File: config.mk
export PLATFORM = asap7
export DESIGN_NAME = wb_uart_rx
export DESIGN_NICKNAME = d
export VERILOG_FILES = /design/src/rtl/uart_pkg.sv /design/src/rtl/rx_sync.sv /design/src/rtl/wb_uart_rx.sv
export SDC_FILE = /design/constraint.sdc
export NUM_CORES = 1
export LEC_CHECK = 0
export BUFFER_PORTS_ARGS = -buffer_cell BUFx2_ASAP7_75t_R
export CORE_MARGIN = 1
export CORE_UTILIZATION = 45
export CORNER = TC
export CTS_CLUSTER_DIAMETER = 50
export DETAILED_ROUTE_END_ITERATION = 7
export GPL_ROUTABILITY_DRIVEN = 0
export SYNTH_ARGS = -nofsm -noshare
export SYNTH_HDL_FRONTEND = slang
export SYNTH_SLANG_ARGS = --single-unit
File: constraint.sdc
# times in ps, capacitances in fF
create_clock -name i_clk -period 320 [get_ports i_clk]
set_input_delay 48 -clock i_clk [delete_from_list [all_inputs] [get_ports i_clk]]
set_output_delay 48 -clock i_clk [all_outputs]
set_load 5 [all_outputs]
File: src/rtl/uart_pkg.sv
// uart_pkg: shared types and constants for the UART receive path.
//   rx_state_t               - receiver FSM state encoding (3 bits)
//   DEFAULT_CLOCKS_PER_BAUD  - 25 MHz / 115 200 baud
`timescale 1ns/1ps
package uart_pkg;

    typedef enum logic [2:0] {
        IDLE      = 3'd0,
        START     = 3'd1,
        DATA      = 3'd2,
        STOP      = 3'd3,
        WAIT_HIGH = 3'd4
    } rx_state_t;

    localparam logic [23:0] DEFAULT_CLOCKS_PER_BAUD = 24'd217;

endpackage

File: src/rtl/rx_sync.sv
// rx_sync: two-flop synchroniser for an asynchronous single-bit input.
// Both flops reset to 1, which is the idle level of a UART line.
//   clk    in   sampling clock
//   rst_n  in   asynchronous active-low reset
//   raw    in   asynchronous input
//   synced out  input re-timed to clk (two-cycle latency)
`timescale 1ns/1ps
module rx_sync (
    input  logic clk,
    input  logic rst_n,
    input  logic raw,
    output logic synced
);

    logic meta;

    always_ff @(posedge clk or negedge rst_n) begin
        if (!rst_n) begin
            meta   <= 1'b1;
            synced <= 1'b1;
        end else begin
            meta   <= raw;
            synced <= meta;
        end
    end

endmodule

File: src/rtl/wb_uart_rx.sv
// wb_uart_rx: 8N1 UART receiver, LSB first, mid-bit sampling.
//   i_clk        in   system clock
//   i_rst_n      in   asynchronous active-low reset
//   i_uart_rx    in   raw serial line (idles high, asynchronous)
//   o_wr         out  one-cycle strobe, o_data holds a new byte
//   o_data       out  last good byte, held until the next o_wr
//   o_frame_err  out  one-cycle strobe, stop bit sampled low
//   o_busy       out  high whenever a frame is in progress
//
// state     | meaning
// IDLE      | line idle, waiting for a falling edge
// START     | timing to the middle of the start bit to reject glitches
// DATA      | sampling eight data bits at mid-bit
// STOP      | sampling the stop bit
// WAIT_HIGH | framing error seen, waiting for the line to return high
`timescale 1ns/1ps
module wb_uart_rx
    import uart_pkg::*;
#(
    parameter logic [23:0] CLOCKS_PER_BAUD = DEFAULT_CLOCKS_PER_BAUD
) (
    input  logic       i_clk,
    input  logic       i_rst_n,
    input  logic       i_uart_rx,
    output logic       o_wr,
    output logic [7:0] o_data,
    output logic       o_frame_err,
    output logic       o_busy
);

    localparam logic [23:0] HALF_LOAD = CLOCKS_PER_BAUD / 24'd2 - 24'd1;
    localparam logic [23:0] FULL_LOAD = CLOCKS_PER_BAUD - 24'd1;

    logic        rx_s;
    rx_state_t   state;
    logic [23:0] baud_cnt;
    logic [2:0]  bit_cnt;
    logic [7:0]  shreg;
    logic        sample;

    rx_sync u_sync (
        .clk    (i_clk),
        .rst_n  (i_rst_n),
        .raw    (i_uart_rx),
        .synced (rx_s)
    );

    assign sample = (baud_cnt == 24'd0);
    assign o_busy = (state != IDLE);

    always_ff @(posedge i_clk or negedge i_rst_n) begin
        if (!i_rst_n) begin
            state       <= IDLE;
            baud_cnt    <= 24'd0;
            bit_cnt     <= 3'd0;
            shreg       <= 8'h00;
            o_data      <= 8'h00;
            o_wr        <= 1'b0;
            o_frame_err <= 1'b0;
        end else begin
            o_wr        <= 1'b0;
            o_frame_err <= 1'b0;

            // Count down toward the next sample point; every sample point
            // either reloads the counter or leaves the timed states.
            if (state != IDLE && state != WAIT_HIGH && !sample)
                baud_cnt <= baud_cnt - 24'd1;

            case (state)
                IDLE: begin
                    if (!rx_s) begin
                        baud_cnt <= HALF_LOAD;
                        bit_cnt  <= 3'd0;
                        state    <= START;
                    end
                end
                START: begin
                    if (sample) begin
                        if (!rx_s) begin
                            baud_cnt <= FULL_LOAD;
                            state    <= DATA;
                        end else begin
                            state <= IDLE;
                        end
                    end
                end
                DATA: begin
                    if (sample) begin
                        shreg    <= {rx_s, shreg[7:1]};
                        bit_cnt  <= bit_cnt + 3'd1;
                        baud_cnt <= FULL_LOAD;
                        if (bit_cnt == 3'd7)
                            state <= STOP;
                    end
                end
                STOP: begin
                    // Leaving at the stop-bit midpoint gives half a bit of
                    // margin to catch a back-to-back start bit.
                    if (sample) begin
                        if (rx_s) begin
                            o_data <= shreg;
                            o_wr   <= 1'b1;
                            state  <= IDLE;
                        end else begin
                            o_frame_err <= 1'b1;
                            state       <= WAIT_HIGH;
                        end
                    end
                end
                WAIT_HIGH: begin
                    if (rx_s)
                        state <= IDLE;
                end
                default: state <= IDLE;
            endcase
        end
    end

endmodule
======== Word-level counts from Yosys, hierarchy flattened ========
Index checks and enable logic that the tools add are counted.
storage, ports and cells
  bits in registers ....................... 50
  bits of input ports ..................... 3
  output and inout bits ................... 11
cells by class
  add/subtract/negate cells ............... 2
  equal/unequal tests ..................... 12
  muxes and demuxes ....................... 24
  reduce and logical (&&, ||, !) cells .... 11
operator list
  cell                   count
  $mux 24                5
  $pmux 24 s3            1
  $mux 3                 9
  $logic_not 24->1       1
  $sub 24x1->24 const B  1
  $pmux 3 s5             1
  $ne 2x2->1 const B     5
  $eq 3x2->1 const B     2
  $eq 3x3->1 const B     2
  $mux 1                 6
  $pmux 3 s2             1
  $reduce_and 3->1       2
  $reduce_and 6->1       1
  $add 3x1->3 const B    1
  $eq 3x1->1 const B     1
  $logic_not 3->1        1
  $ne 3x3->1 const B     1
  $reduce_bool 3->1      1
  $logic_and 1x1->1      2
  $mux 2                 1
  $ne 2x1->1 const B     1
  $reduce_and 2->1       1
  $reduce_bool 2->1      1
  $logic_not 1->1        1

======== Longest topological paths before layout ========
Gate-level depths: netlist (run 1).
  depth in word-level cells ............... 7
  gate-level depth with buffers ........... 7
  gate-level depth less buffers ........... 5

======== Cells and area by module ========
Synthesis (run 1) repeated with hierarchy kept, for this count alone.
unflattened totals
  cell total of the unflattened synthesis .. 273
  area total of the unflattened synthesis .. 41.116 um^2
modules (own cells, without submodules)
  module      instances  cells an instance  area each (um^2)  seq. area each (um^2)
  wb_uart_rx  1          268                40.168            18.196
  rx_sync     1          5                  0.948             0.758

======== Least setup slack after synthesis (run 1) ========
OpenSTA, ideal clock, no wires.
  path kind ............................... register to register
  from .................................... register baud_cnt[0]
  to ...................................... register baud_cnt[14]
  arrival ................................. 266.0 ps
  data required time ...................... 301.2 ps
  setup slack ............................. 35.2 ps
  stages on the path, launching flop included .. 7
  path buffers ............................ 1
  clock period less this slack ............ 284.8 ps
  path through ............................ DFFASRHQNx1 AND5x2 AND3x4 AO21x1 AOI21x1 BUFx6f OA21x2
between the ends
  longest elaborated chain between the ends .. 7
  elaborated cells between the ends (all ways) .. 10
  those cells by class .................... add/sub: 1; mux: 6; reduce/logical: 3
ends and longest elaborated chain
  item                                                                   line              source
  start: declaration                                                     wb_uart_rx.sv:36  logic [23:0] baud_cnt;
  start signal: assignment                                               wb_uart_rx.sv:67  baud_cnt <= baud_cnt - 24'd1;
  parallel branches: the longest is 6 deep, another holds $sub 24x1->24  n/a
  $pmux 24 s3 (*)                                                        wb_uart_rx.sv:69  case (state)
Mark *: on every way between the ends.
A chain may end at the register's enable or synchronous reset.

======== Worst setup path in the final report (run 1) ========
  from .................................... register baud_cnt[1]
  to ...................................... register o_data[6]
between the ends
  longest elaborated chain between the ends .. 2
ends and longest elaborated chain
  item                        line               source
  $logic_not 24->1            wb_uart_rx.sv:48   assign sample = (baud_cnt == 24'd0);
  $reduce_and 3->1 (no line)  n/a
  end signal: assignment      wb_uart_rx.sv:101  o_data <= shreg;
  end: declaration            wb_uart_rx.sv:26   output logic [7:0] o_data,
No other way between the ends.

==> results of run 1 <==
-- per-layer routing --
layer,GRT usage,vias up,part of all wire
M1,-,934,-
M2,0.165,1436,0.43
M3,0.124,78,0.49
M4,0.0164,12,0.056
M5,0.0173,0,0.021
M6,0,0,0
M7,0,-,0
-- what timing repair did --
action                    CTS  global route
resized for setup           0             0
hold buffers                2             0
hold endpoints to repair    1             0
-- critical path, cell delays in order (launching register included) --
cell and delay, ps:
DFFASRHQNx1 81, AND5x2 53, AND3x4 42, AND2x2 30
AND4x1 68, AOI21x1 18
-- synth_stat cells --
cell type and instances:
AND4x2 2, AND5x1 4, TIEHIx1 1, AO221x1 1
AOI211x1 1, NAND3x1 2, AOI21x1 21, XNOR2x2 5
DFFASRHQNx1 50, AND4x1 9, INVx1 21, AND3x4 2
NAND2x1 8, XNOR2x1 1, AND5x2 3, AND3x2 2
BUFx12f 1, AO21x1 6, OR2x2 2, OR4x1 2
AO32x1 1, AO21x2 1, OR5x1 1, AND3x1 17
NAND3x2 1, AND2x4 1, OA21x2 18, NAND2x2 2
BUFx2 6, OA211x2 6, AND2x2 30, NOR2x1 9
OR3x1 2, BUFx3 2, XOR2x2 4, BUFx6f 2
-- report_power, final --
part	internal, mW	leakage [nW]	switching (mW)
Sequential	0.107	7.49	0.000623
Clock	0.0221	0.696	0.0648
Combinational	0.00129	28.8	0.00861
Total	0.130	37.0	0.0741
-- how the worst max path moves through the flow --
stage                 from           end  slack [ps]  cells past startpoint
2_1_floorplan  baud_cnt[0]  baud_cnt[14]          35                      6
3_3_place_gp   baud_cnt[1]      shreg[1]          31                      5
3_5_place_dp   baud_cnt[1]      shreg[2]          26                      5
4_1_cts        baud_cnt[1]     o_data[7]          22                      5
5_1_grt        baud_cnt[1]     o_data[6]          10                      5
6_report       baud_cnt[1]     o_data[6]          19                      5
-- stage by stage --
step | setup slack, ps | util | hold WS (ps) | power, mW
after detailed placement | 26.4 | 0.515 | 48.7 | 0.121
after CTS | 22.4 | 0.527 | 3.00 | 0.207
after floorplan | 35.2 | - | 21.3 | 0.117
final | 19.0 | 0.527 | 1.76 | 0.204
after global routing | 10.4 | 0.527 | 1.86 | 0.212
after global placement | 30.6 | 0.515 | 47.6 | 0.121
-- final cells by class --
| cell class | count | area, um2 |
|---|---|---|
| Sequential cell | 50 | 19.0 |
| Clock inverter | 3 | 0.510 |
| Timing Repair Buffer | 24 | 1.94 |
| Fill cell | 446 | 40.3 |
| Inverter | 21 | 0.919 |
| Multi-Input combinational cell | 164 | 18.1 |
| Clock buffer | 5 | 0.365 |
| Tap cell | 68 | 1.98 |
| Tie cell | 50 | 2.19 |
-- registers in the layout, indices dropped and copies added (netlist names), 3 cells and up --
register	cells
baud_cnt	24
bit_cnt	3
o_data	8
shreg	8
state	3
-- cells by family (layout without fill, tap and decap cells) --
| family | count (synthesis) | count (layout) |
|---|---|---|
| buffers and inverters | 32 | 53 |
| DFF | 50 | 50 |
| xor gates and xnor gates | 10 | 10 |
| and+or+nand+nor | 99 | 99 |
| other | 1 | 50 |
| AOI/OAI and AO/OA | 55 | 55 |
==> results.cfg, run 1 <==
[clocking]
cts_max_path_buffers = 2
cts_tree = built
path_clk_slew_ps = 51
postCtsSetupRepairBufs = 0
clkLatencyLatePin_ps = 60
ctsRootBufferMaster = BUFx2
cts_buffers = 5
htreeDepth = 2
cts_sinks = 50

[status]
status = finished clean

[yosys]
synth-xor-area-share = 0.0413
synth-seq-cells = 50
yosys.cell_types.count = 36
syn_area_um2 = 39.2
synth_comb_area_leader = simple AND/OR/NAND/NOR gates
synth_top_cell_area_share = 0.484
synthCells = 247
yosys.area_share.simple = 0.266
synth.area.top_cells = DFFASRHQNx1, AND2x2, AOI21x1
synth.largest_area_cell = DFFASRHQNx1
yosysWarnings = 1
yosysSeqAreaShare = 0.484
synth-compound-area-share = 0.154
synthAdderAreaFrac = 0
syn_avg_cell_area_um2 = 0.159

[flow_run]
drv_cap = 0

[floorplanning]
initial_core_util = 0.459
io_pins = 14
design.core.area_um2 = 85.3
die_h_um = 11.3
die_x_um = 11.3
rows = 34
die-area_um2 = 128

[timing]
period_share = 0.941
finalHoldViolations = 0
setup_viol = 0
slew_headroom = 0.563
rsz0062_at_grt = false
tns_ps = 0
max_slew.worst_pin.slew_ps = 140
max_freq_mhz = 3320
maxSlewViolCount = 0
layout_min_cycle_time_ps = 301
clock_skew_ps = 7.97

[min_path]
hold_class = primary input to async pin

[global_routing]
grt_pass1_wl_um = 1070
globalRoute.totalOverflow = 0
grt_use_total = 0.0655
grt_max_degree = 31
grt_pass1_vias = 2282

[drt]
m4_length_um = 35
dr.pass1.iters = 3
drc = 0
wl_m3_um = 310
num_vias = 2460
wl_per_cell_um = 1.64
antenna_left = 0
wl_m2_um = 270
drt-initial-drc-count = 109
routed_via_density = 6.39
drt_wl_total_um = 630

[setup_path]
worstPathArrival_ps = 355
start_kind = flop
path_max_fanout = 16
rr_endpoint = o_data[6]
r2r_start = baud_cnt[1]
worst_setup_path_end_kind = flop
worstRegToRegCells = 5
critical_path_class = flop to flop
cp.required_ps = 374
ff2ff_setup_slack_ps = 19

[place]
placed_cells = 375
placed_area_um2 = 43.9
portBuffers = 13
dp_hpwl_um = 451

[pwr]
p_leak_nw = 37.0
power_density_mw_per_mm2 = 4550
ir_drop_mv = 1.82

[cells_and_area]
antenna_cells = 0
fin_cells = 385
drive_gt1_frac = 0.350
areaGrowthSynthToFinish_pct = 14.7
layout_common_cells = DFFASRHQNx1, TIEHIx1, AND2x2
fin_area_um2 = 45.0
nets = 319
Power figures use the tool's default switching activity.
==> run 2, diff against run 1 <==
Settings changed: ABC_AREA from default to 1, CTS_BUF_LIST from default to BUFx8_ASAP7_75t_R.
==> results.cfg, run 2 <==
[global_routing]
grt_pass1_vias = 2352
use_m2 = 0.151
globalRoute.totalOverflow = 0
grt_max_degree = 51
grt_use_total = 0.0605
m3_usage = 0.115
grt_pass1_wl_um = 1070
grtUsagem4 = 0.0164
top_usage_layer = M2

[floorplanning]
die_h_um = 11.5
die_x_um = 11.5
die-area_um2 = 133
initial_core_util = 0.471
rows = 34
io_pins = 14
design.core.area_um2 = 86.8

[drt]
num_vias = 2625
drc = 0
wl_per_cell_um = 1.41
drt-initial-drc-count = 32
antenna_left = 0
wl_m3_um = 304
dr.pass1.iters = 2
m4_length_um = 34
routed_via_density = 5.93
drt_wl_total_um = 625
wl_m2_um = 274

[setup_path]
cp.required_ps = 353
path_cells = NAND2x1 -> NOR2x2 -> NAND2x2 -> NOR2x2 -> NAND2x2 -> OAI21x1 -> BUFx6f -> OR2x2 -> AOI21x1
start_kind = flop
critical_path_class = flop to flop
cp_slowest_cell = DFFASRHQNx1
critPathMaxStageDelay_ps = 72
worstPathArrival_ps = 344
path_max_fanout = 12
worst_setup_path_end_kind = flop

[yosys]
syn_area_um2 = 40.9
yosysWarnings = 1
yosysSeqAreaShare = 0.464
yosys.cell_types.count = 26
synthCells = 289
synth.most_common_cell = DFFASRHQNx1
synth.area.top_cells = DFFASRHQNx1, NAND2x1, NOR2x1
synth_async_sr_flop_share = 1.00
synth_top_cell_area_share = 0.464
synth-seq-cells = 50
ys.flop_type = DFFASRHQNx1
synth.top_cells.by_count = DFFASRHQNx1, INVx1, NAND2x1
synth.largest_area_cell = DFFASRHQNx1
syn_avg_cell_area_um2 = 0.141

[min_path]
hold_class = primary input to flop

[clocking]
cts_sinks = 50
path_clk_slew_ps = 20
cts_tree = built
cts_max_path_buffers = 2
cts_buffers = 5
clkLatencyLatePin_ps = 50
ctsRootBufferMaster = BUFx8
htreeDepth = 2

[timing]
period_share = 0.972
tns_ps = 0
clock_skew_ps = 3.48
slew_headroom = 0.460
setup_viol = 0
fin_ws_ps = 8.86
finalHoldViolations = 0
layout_min_cycle_time_ps = 311
rsz0062_at_grt = false
max_freq_mhz = 3210
maxSlewViolCount = 0
max_slew.worst_pin.slew_ps = 173

[pwr]
power_density_mw_per_mm2 = 5050
p_total_uw = 246
ir_drop_mv = 2.56
p_leak_nw = 41.7

[cells_and_area]
largest_register_ffs = 24
fin_cells = 443
nFillCells = 477
largest_registers = baud_cnt x24, o_data x8, shreg x8
largest-register = baud_cnt
drive_gt1_frac = 0.216
nets = 377
antenna_cells = 0
areaGrowthSynthToFinish_pct = 19.2
fin_area_um2 = 48.7
layout_common_cells = DFFASRHQNx1, TIEHIx1, INVx1

[place]
placed_area_um2 = 47.3
placed_cells = 433
place_ws_ps = 8.95
portBuffers = 13
dp_hpwl_um = 480

[status]
status = finished clean

[flow_run]
drv_cap = 0
## run 2: worst max-delay path: cells and delay by family (launching register included)
kind,cells,cell delay [ps]
buffers and inverters,1,34
flip-flops,1,72
AND/OR/NAND/NOR,6,146
AO/OA/AOI/OAI,2,36
## run 2: layout make-up
type | count | area (um2) | area share
multi-input cells | 191 | 19.7 | 0.404
repair buffers | 33 | 2.80 | 0.0575
clock inverters | 3 | 0.306 | 0.00628
clock buffers | 5 | 0.875 | 0.0180
flip-flops and latches | 50 | 19.0 | 0.389
tie cells | 50 | 2.19 | 0.0449
inverters | 43 | 1.92 | 0.0395
well taps | 68 | 1.98 | 0.0407
## run 2: cells by family (layout without fill, tap and decap cells)
logic type	after synthesis	count (layout)	share of synthesized area
AO/OA/AOI/OAI	64	64	0.166
XOR/XNOR	3	3	0.0118
buffers and inverters	47	84	0.0546
flip-flops	50	50	0.464
other	1	50	0.00107
AND/OR/NAND/NOR	124	124	0.303
## run 2: worst paths after layout
path	start	endpoint	slack, ps	cells past startpoint
min reg2reg	u_sync.meta	u_sync.synced	47	1
max reg2reg	baud_cnt[6]	baud_cnt[23]	9	9
min in group asynchronous	i_rst_n	baud_cnt[0]	29	2
min	i_uart_rx	u_sync.meta	15	2
max in group asynchronous	i_rst_n	u_sync.synced	225	2
max	baud_cnt[6]	baud_cnt[23]	9	9
## run 2: where the power goes
group	leakage (nW)	internal [mW]	switching [mW]
combinational	32.6	0.00104	0.00850
clock	1.58	0.0595	0.0686
sequential	7.49	0.108	0.000241
## run 2: per-layer routing
metal,vias to the layer above,part of all wire
M7,-,0
M2,1491,0.44
M5,0,0.018
M6,0,0
M1,1040,-
M4,13,0.054
M3,81,0.49
## run 2: what timing repair did
item                                   CTS  global route
setup buffers                            0             1
resized for setup                        0             1
setup endpoints to repair                0             5
hold buffers                             1             0
endpoints found under the hold margin    1             0
## run 2: metrics by stage
step | hold WS [ps] | util
5_1_grt | 13.3 | 0.562
6_report | 15.0 | 0.562
3_3_place_gp | 47.6 | 0.545
3_5_place_dp | 48.6 | 0.545
2_1_floorplan | 21.3 | -
4_1_cts | 14.6 | 0.559
==> run 3, diff against run 2 <==
Settings changed: CORE_UTILIZATION 45 to 52, PLACE_DENSITY from default to 0.71, SYNTH_HIERARCHICAL from default to 1, SYNTH_MINIMUM_KEEP_SIZE from default to 0.
Clock period 320 ps to 296 ps, I/O delays scaled along.
==> results.cfg, run 3 <==
[floorplanning]
die_h_um = 11.0
io_pins = 14
design.core.area_um2 = 79.9
rows = 33
die_x_um = 11.0
die-area_um2 = 122
initial_core_util = 0.531

[cells_and_area]
largest_register_ffs = 24
fin_cells = 470
largest-register = baud_cnt
nets = 406
fin_area_um2 = 51.7
finish.utilization = 0.647
drive_gt1_frac = 0.252
antenna_cells = 0
largest_registers = baud_cnt x24, o_data x8, shreg x8
layout_common_cells = DFFASRHQNx1, TIEHIx1, INVx1
areaGrowthSynthToFinish_pct = 21.9

[yosys]
yosys.area_share.simple = 0.300
synth_comb_area_leader = simple AND/OR/NAND/NOR gates
synthCells = 298
synth-seq-cells = 50
synth.largest_area_cell = DFFASRHQNx1
syn_area_um2 = 42.4
synth_async_sr_flop_share = 1.00
syn_avg_cell_area_um2 = 0.142
synth.most_common_cell = DFFASRHQNx1
synth.area.top_cells = DFFASRHQNx1, NAND2x1, NOR2x1
yosysSeqAreaShare = 0.447
ys.flop_type = DFFASRHQNx1
synth-compound-area-share = 0.165
synth_top_cell_area_share = 0.447
yosys.cell_types.count = 25
synthAdderAreaFrac = 0
yosysWarnings = 33
synth-xor-area-share = 0.0114
synth.top_cells.by_count = DFFASRHQNx1, INVx1, NAND2x1

[global_routing]
grt_use_total = 0.0712
grt_pass1_vias = 2546
grt_max_degree = 30
grt_pass1_wl_um = 1150
globalRoute.totalOverflow = 0

[pwr]
p_sw_uw = 79.2
ir_drop_mv = 2.01
switching_share = 0.292
p_leak_nw = 47.1
seqPwrFrac = 0.432
power_density_mw_per_mm2 = 5250
combPwrFrac = 0.042
internal_power_uw = 192
power_frac_clock = 0.526

[clocking]
cts_tree = built
cts_resized = 0
cts_sinks = 50
ctsRootBufferMaster = BUFx8
cts_buffers = 5
htreeDepth = 2
path_clk_slew_ps = 20
clkLatencyLatePin_ps = 50
cts_max_path_buffers = 2

[flow_run]
drv_cap = 0

[setup_path]
path_cells = NAND2x2 -> NOR2x2 -> NAND2x2 -> NOR2x2 -> AOI21x1 -> BUFx6f -> NAND2x1 -> NOR2x1 -> OA21x2
r2r_start = baud_cnt[4]
worstPathArrival_ps = 319
worst-path-buf-inv = 1
start_kind = flop
critPathMaxStageDelay_ps = 71
cp_slowest_cell = DFFASRHQNx1
ff2ff_setup_slack_ps = 9
critical_path_class = flop to flop
path_max_fanout = 7
rr_endpoint = baud_cnt[2]
path_delay_family = simple AND/OR/NAND/NOR gates
cp.required_ps = 328
worst_setup_path_end_kind = flop
worstRegToRegCells = 9

[timing]
setup_viol = 0
slew_headroom = 0.598
max_freq_mhz = 3490
finalHoldViolations = 0
period_share = 0.969
maxSlewViolCount = 0
layout_min_cycle_time_ps = 287
max_slew.worst_pin.slew_ps = 129
rsz0062_at_grt = true
clock_skew_ps = 3.49

[place]
placed_cells = 449
placed_area_um2 = 49.3
portBuffers = 13
dp_hpwl_um = 528

[drt]
wl_m2_um = 272
antenna_left = 0
wl_m3_um = 350
drc = 0
routed_via_density = 5.96
drt-initial-drc-count = 44
dr.pass1.iters = 2
wl_per_cell_um = 1.44
m4_length_um = 43
drt_wl_total_um = 676
num_vias = 2802

[min_path]
hold_depth = 2
worstHoldStart = i_uart_rx
hold_class = primary input to flop
min_to = u_sync/meta

[status]
status = finished clean
run 3: metrics by stage:
stage | total power [mW] | setup slack [ps] | hold WS, ps | TNS [ps]
2_1_floorplan | 0.127 | -16.7 | 17.7 | -36.8
3_3_place_gp | 0.132 | 6.28 | 49.9 | 0
3_5_place_dp | 0.132 | 0.0754 | 50.2 | 0
4_1_cts | 0.273 | 3.95 | 10.5 | 0
5_1_grt | 0.281 | -2.12 | 10.3 | -2.12
6_report | 0.271 | 9.27 | 10.4 | 0
run 3: worst max path at each step:
stage,start,to,cells after the start,slack [ps]
after floorplan,baud_cnt[4],bit_cnt[1],10,-17
after global placement,baud_cnt[10],baud_cnt[12],9,6
after detailed placement,baud_cnt[0],baud_cnt[8],9,0.08
after CTS,baud_cnt[0],baud_cnt[8],9,4
after global routing,baud_cnt[4],baud_cnt[2],9,-2
final,baud_cnt[4],baud_cnt[2],9,9
run 3: cell type report:
cell class / count / area [um2]
inverters: 48 / 2.22
clock buffers: 6 / 1.05
flip-flops and latches: 50 / 19.0
repair buffers: 55 / 4.84
fillers: 435 / 28.2
well taps: 66 / 1.92
tie cells: 50 / 2.19
clock inverters: 2 / 0.204
multi-input cells: 193 / 20.3
run 3: worst reg2reg max path, delay by kind of cell (launching register included):
family          cells  stage delay, ps
flops               1              71
compound gates      2              53
buf+inv             1              29
simple gates        6             117
run 3: logic make-up (layout without fill, tap and decap cells):
kind of cell    Yosys count  count (layout)
flops                    50              50
xor+xnor                  3               3
other cells               2              50
simple gates            124             125
compound gates           65              65
buf+inv                  54             111
run 3: power groups by stage:
stage          logic, mW  registers (mW)  clock network [mW]
2_1_floorplan    0.00605           0.121                   0
3_3_place_gp      0.0110           0.121                   0
3_5_place_dp      0.0111           0.121                   0
4_1_cts           0.0113           0.117               0.145
5_1_grt           0.0123           0.117               0.152
6_report          0.0113           0.117               0.142
run 3: timing repair:
action / 4_1_cts / 5_1_grt
endpoints found under the setup margin: 1 / 17
setup buffers: 1 / 10
cloned: 0 / 1
hold endpoints to repair: 1 / 0
pin swaps: 0 / 6
hold buffers: 1 / 0
run 3: layer usage:
layer,GRT usage,part of all wire,up-vias
M1,-,-,1108
M3,0.148,0.52,105
M7,0,0,-
M4,0.0168,0.064,12
M6,0,0,0
M2,0.165,0.40,1577
M5,0.0167,0.015,0
